===== src/rtl/msk_cst_arbiter.sv =====
// Round-robin arbiter sharing one public-constant serialiser between two requesters.
// Each granted word is emitted BW bits per beat as a bit-interleaved d-share sharing (x, 0, ..., 0).
module msk_cst_arbiter #(
    parameter int d  = 2,
    parameter int W  = 32,
    parameter int BW = 8
) (
    input  logic            clk,
    input  logic            rst_n,
    input  logic [W-1:0]    in0_data,
    input  logic            in0_valid,
    output logic            in0_ready,
    input  logic [W-1:0]    in1_data,
    input  logic            in1_valid,
    output logic            in1_ready,
    output logic [BW*d-1:0] out_data,
    output logic            out_valid,
    input  logic            out_ready,
    output logic            out_src,
    output logic            out_last,
    output logic            busy
);

    localparam int NBEAT = W / BW;
    localparam int CW    = (NBEAT > 1) ? $clog2(NBEAT) : 1;

    typedef enum logic {IDLE, SEND} state_t;

    state_t          state_q;
    logic [W-1:0]    word_q;
    logic            src_q;
    logic [CW-1:0]   cnt_q;
    logic [CW-1:0]   cnt_d;
    logic            rr_q;
    logic [1:0]      reqValid;
    logic            grantValid;
    logic            grantIdx;
    logic            isLast;
    logic [BW-1:0]   chunk;

    assign reqValid = {in1_valid, in0_valid};
    assign cnt_d    = cnt_q + CW'(1);
    assign isLast   = (cnt_q == CW'(NBEAT - 1));
    assign chunk    = word_q[int'(cnt_q)*BW +: BW];

    // Grant prefers rr; readys are held low while reset is asserted.
    always_comb begin
        grantValid = 1'b0;
        grantIdx   = rr_q;
        if (state_q == IDLE && rst_n) begin
            if (reqValid[rr_q]) begin
                grantValid = 1'b1;
                grantIdx   = rr_q;
            end else if (reqValid[~rr_q]) begin
                grantValid = 1'b1;
                grantIdx   = ~rr_q;
            end
        end
    end

    assign in0_ready = grantValid && (grantIdx == 1'b0);
    assign in1_ready = grantValid && (grantIdx == 1'b1);

    always_ff @(posedge clk or negedge rst_n) begin
        if (!rst_n) begin
            state_q <= IDLE;
            word_q  <= '0;
            src_q   <= 1'b0;
            cnt_q   <= '0;
            rr_q    <= 1'b0;
        end else begin
            case (state_q)
                IDLE: begin
                    if (grantValid) begin
                        word_q  <= grantIdx ? in1_data : in0_data;
                        src_q   <= grantIdx;
                        cnt_q   <= '0;
                        state_q <= SEND;
                    end
                end
                SEND: begin
                    if (out_ready) begin
                        if (isLast) begin
                            state_q <= IDLE;
                            rr_q    <= ~src_q;
                        end else begin
                            cnt_q <= cnt_d;
                        end
                    end
                end
                default: state_q <= IDLE;
            endcase
        end
    end

    // Share 0 of each bit carries the public value; the remaining shares stay zero.
    always_comb begin
        out_data = '0;
        if (state_q == SEND) begin
            for (int i = 0; i < BW; i++) begin
                out_data[i*d] = chunk[i];
            end
        end
    end

    assign out_valid = (state_q == SEND);
    assign busy      = (state_q == SEND);
    assign out_src   = src_q;
    assign out_last  = (state_q == SEND) && isLast;

endmodule


===== config.mk =====
export PLATFORM = ihp-sg13g2
export DESIGN_NAME = msk_cst_arbiter
export DESIGN_NICKNAME = d
export VERILOG_FILES = /design/src/rtl/msk_cst_arbiter.sv
export SDC_FILE = /design/constraint.sdc
export NUM_CORES = 1
export LEC_CHECK = 0
export BUFFER_PORTS_ARGS = -buffer_cell sg13g2_buf_2
export CORE_MARGIN = 25
export CORE_UTILIZATION = 45
export CTS_CLUSTER_SIZE = 8
export DETAILED_ROUTE_END_ITERATION = 6
export PLACE_DENSITY = 0.75
export SYNTH_ARGS = -nofsm -noshare
export SYNTH_HDL_FRONTEND = slang
export SYNTH_SLANG_ARGS = --single-unit

===== constraint.sdc =====
create_clock -name clk -period 1 [get_ports clk]
set_clock_uncertainty 0.05 [all_clocks]
set_input_delay 0.2 -clock clk [delete_from_list [all_inputs] [get_ports clk]]
set_output_delay 0.2 -clock clk [all_outputs]
set_load 0.03 [all_outputs]

# Yosys cells after proc, flatten, opt, wreduce, memory -nomap -nowiden
# Cells that the tools add are included.
[classes] bitwise_logic=4 eq_ne=4 n_shift=1 n_reduce_logical=7 add_sub_neg=1 muxes=27 magnitude_cmp=2
[op_table] op="2-to-1 mux 32 bit" n=1
[op_table] op="indexed part select 32 x 6 -> 8 bit" n=1
[op_table] op="2-to-1 mux 1 bit" n=21
[op_table] op="2-to-1 mux 2 bit" n=3
[op_table] op="!= test 2 bit, second input constant" n=3
[op_table] op="AND reduction 3 bit" n=2
[op_table] op="logical AND 1 bit" n=4
[op_table] op="less-than comparator 1 x 2 -> 1 bit, second input constant" n=2
[op_table] op="inverter 1 bit" n=4
[op_table] op="case mux 2 bit (2 select lines)" n=1
[op_table] op="adder 2 x 1 -> 2 bit, second input constant" n=1
[op_table] op="equality test 2 bit, second input constant" n=1
[op_table] op="case mux 1 bit (2 select lines)" n=1
[op_table] op="AND reduction 2 bit" n=1
[totals] wordCells=51 in_bits=69 output_inout_bits=22 register_bits=37

# Logic depth before layout (Yosys ltp)
[logic_depth] word_depth=8 depth_mapped=6 mapped_depth_nobuf=4

# Worst setup path before layout
# OpenSTA, ideal clock, no wires.
[synth_timing] kind="flip-flop to output port" start="register state_q, in the netlist busy" end="output in1_ready" slack_ps=-236 arrival_time_ps=986 stages_incl_launch_ff=4 t_required_ps=750 n_path_buf=0 cell_sequence="dfrbpq_1 -> nand3b_1 -> a21oi_1 -> nor2_1"
[synth_via] elab_chain_len=4 word_cells_on_any_way=5 classes_between="mux (2); bitwise (1); reduce/logical (2)"
[synth_rtl] item="from (decl)" line="29" source="state_t state_q;"
[synth_rtl] item="from (signal assigned)" line="66" source="state_q <= IDLE;"
[synth_rtl] item="from (signal assigned)" line="78" source="state_q <= SEND;"
[synth_rtl] item="from (signal assigned)" line="84" source="state_q <= IDLE;"
[synth_rtl] item="inverter 1 bit (no line) (*)"
[synth_rtl] item="logical AND 1 bit (*)" line="50" source="if (state_q == IDLE && rst_n) begin"
[synth_rtl] item="2-to-1 mux 1 bit" line="50"
[synth_rtl] item="logical AND 1 bit (*)" line="62" source="assign in1_ready = grantValid && (grantIdx == 1'b1);"
[synth_rtl] item="to (decl)" line="15" source="output logic in1_ready,"
# Mark *: on every way between the ends. The rest lies on a longest branch, timed or not.

# Worst setup path after layout
[layout_timing] start="register cnt_q[0]" end="output out_data[14]"
[layout_via] elab_chain_len=2
[layout_rtl] item="from (decl)" line="32" source="logic [CW-1:0] cnt_q;"
[layout_rtl] item="from (signal assigned)" line="87" source="cnt_q <= cnt_d;"
[layout_rtl] item="indexed part select 32 x 6 -> 8 bit" line="44" source="assign chunk = word_q[int'(cnt_q)*BW +: BW];"
[layout_rtl] item="2-to-1 mux 1 bit" line="99" source="if (state_q == SEND) begin"
[layout_rtl] item="to (decl)" line="16" source="output logic [BW*d-1:0] out_data,"
# Every way passes these cells.

==> impl_metrics.ini <==
[timing]
slew_headroom_pct = 91.3
fin_crit_ps = 1210
finalCritPeriodShare_pct = 121
drv_fanout = 0
slew_viol_final = 0
max_freq_mhz = 825
hold_slack_ps = 112
rsz0062_at_grt = true
worst_pin_slew_ps = 217
final-hold-violation-count = 0
finalSetupViolations = 48
setup_slack_ps = -213

[critical_path]
cp.required_ps = 750
path_cells = buf_8, mux4_1, and2_2, buf_8
cp-end-kind = output port
r2r_start = busy
crit_top_cell = buf_8
crit_arrival_ps = 960
cp_slowest_cell = mux4_1
slowest_delay_ps = 240
startpoint_type = register
cp_max_fo = 6
path_class = reg -> out
startpoint = cnt_q[0]

[run_status]
outcome = complete, but fails checks
violations = setup timing

[placed_design]
postPlaceCellArea_um2 = 5840
port_buffers = 82
dp_slack_ps = -154
dpl.cell_count = 439
gp_congestion = 0.539
hpwlAfterDp_um = 10000

[global_routing]
antenna_found_initial = 0
grt-ovfl-total = 0
track_usage_pct = 7.50
grt_pass1_wl_um = 18500
grt_max_degree = 9
grt_pass1_vias = 2738

[job]
maxCapViolations = 0

[clock_network]
cts_num_sinks = 37
cts_tree = built
htreeDepth = 3
numCtsBuffers = 9
cts_buffer_depth = 2
path_clk_slew_ps = 40
cts_hold_buf = 0
clk_latency_ps = 230
cts-root-buf = buf_4

[floorplan]
die_w_um = 150
rows = 26
io_pins = 91
start_util_pct = 46.3
die_area_um2 = 22600
core_um2 = 9810
tap_cells = 0
fp.dieH_um = 150

[synth]
ys_seq_elements = 37
synth_warnings = 1
synth_area_per_cell_um2 = 14.4
synth_cells = 315
yosys.area_share.simple_pct = 30.4
syn_area_um2 = 4540
yosys.area.top_type = dfrbpq_1
synth_top_area_share_pct = 39.9
synth_comb_area_leader = simple AND/OR/NAND/NOR gates
synth.area.top_cells = dfrbpq_1 (40%), nand4_1 (7.9%), nand3_1 (7.0%)
synth-seq-area-share_pct = 39.9
synthDistinctLibCells = 23
synth_mux_area_share_pct = 6.71
synth_xor_area_share_pct = 0
synth-compound-area-share_pct = 8.75

[layout]
drive_gt1_share_pct = 34.4
diodes = 0
fill_cells = 471
stdcell_count = 471
finalInstanceArea_um2 = 6640
final_nets = 535
fin_util_pct = 67.7
areaGrowthSynthToFinish_pct = 46.2
seq_area_um2 = 1820
multiInputGateArea_um2 = 2130

[routing]
drc = 0
firstDrtPassIters = 4
wl_um = 12700
num_vias = 2821
drt-initial-drc-count = 194
drt.antenna.violating_nets = 0
wl_per_cell_um = 27.0
routed_via_density = 5.99

[pwr]
peakVddDrop_v = 0.0107
p_leak_nw = 261
powerDensity_nw_per_um2 = 1240

[min_path]
hold_class = in -> reg
hold_path_startpoint = in1_data[3]
==> sequential cells by signal, indices dropped and copies added (netlist names) <==
register  cells
busy          1
rr_q          1
out_src       1
cnt_q         2
word_q       32
==> logic make-up (layout without fill, tap and decap cells) <==
logic type             count (synthesis)  count (layout)
DFF                                   37              37
other                                  1               8
muxes                                  8               8
buffers and inverters                 76             225
AOI/OAI and AO/OA                     42              42
and+or+nand+nor                      151             151
==> cell usage in the layout, fill, tap and decap left out, types with 4 or more instances in the layout <==
cell type | netlist | routed
buf_2 | 12 | 87
buf_1 | 19 | 41
inv_1 | 35 | 38
nand3_1 | 35 | 35
dfrbpq_1 | 37 | 35
nand2_1 | 34 | 34
o21ai_1 | 34 | 34
nand4_1 | 33 | 33
buf_8 | 6 | 30
nor3_1 | 32 | 29
buf_4 | 4 | 22
mux4_1 | 8 | 8
tielo | 1 | 8
buf_16 | 0 | 7
and2_2 | 0 | 4
and2_1 | 8 | 4
==> cell type report <==
cell class,count,share of cell area [%]
Clock inverter,3,0.246
Inverter,35,2.87
Clock buffer,13,2.41
Tie cell,8,0.875
Timing Repair Buffer,174,34.2
Sequential cell,37,27.4
Multi-Input combinational cell,201,32.0
==> metal layers <==
layer	global-route usage (%)	wire (um)	share of wire, %	up-vias
Metal4	0.496	704	5.5	2
Metal3	10.9	5010	39	119
Metal5	0	7	0.055	-
Metal1	-	-	-	1431
Metal2	19.7	6980	55	1269
==> final timing paths <==
check	endpoint	slack, ps	depth (start not counted)
hold / removal	word_q[3]	110	3
hold reg to reg	out_src	270	2
setup reg to reg	word_q[8]	-130	7
setup / recovery	out_data[14]	-210	4
min in group asynchronous	word_q[23]	280	2
max in group asynchronous	word_q[5]	80	4
==> cells in the mapped netlist, drive strengths merged <==
| cell type | n |
|---|---|
| buf | 41 |
| dfrbpq | 37 |
| inv | 35 |
| nand3 | 35 |
| nand2 | 34 |
| o21ai | 34 |
| nand4 | 33 |
| nor3 | 32 |
| and2 | 8 |
| mux4 | 8 |
| a21oi | 5 |
| a21o | 3 |
| nand2b | 3 |
| nor2 | 3 |
| and3 | 1 |
| nand3b | 1 |
| nor2b | 1 |
| tielo | 1 |
==> critical path, delay by kind of cell (launching register included) <==
kind	cells	cell delay, ps
buffers and inverters	2	180
flip-flops	1	200
multiplexers	1	240
AND/OR/NAND/NOR	1	110
==> where the power goes <==
group / internal, mW / switching (mW)
logic: 2.42 / 1.83
clock network: 0.383 / 0.365
registers: 2.95 / 0.299
total: 5.75 / 2.49
==> metrics by stage <==
step / setup TNS, ps / power [mW]
finish: -5280 / 8.24
global route: -7770 / 8.63
CTS: -4230 / 8.00
detailed placement: -4740 / 6.59
global placement: -3400 / 6.51
floorplan: -166 / 5.35
==> repair_timing <==
action | 4_1_cts | 5_1_grt
pin swaps | 10 | 4
setup endpoints to repair | 42 | 49
setup buffers | 9 | 8
resized for setup | 45 | 13
Note: power is estimated with default switching activity, not from simulation.
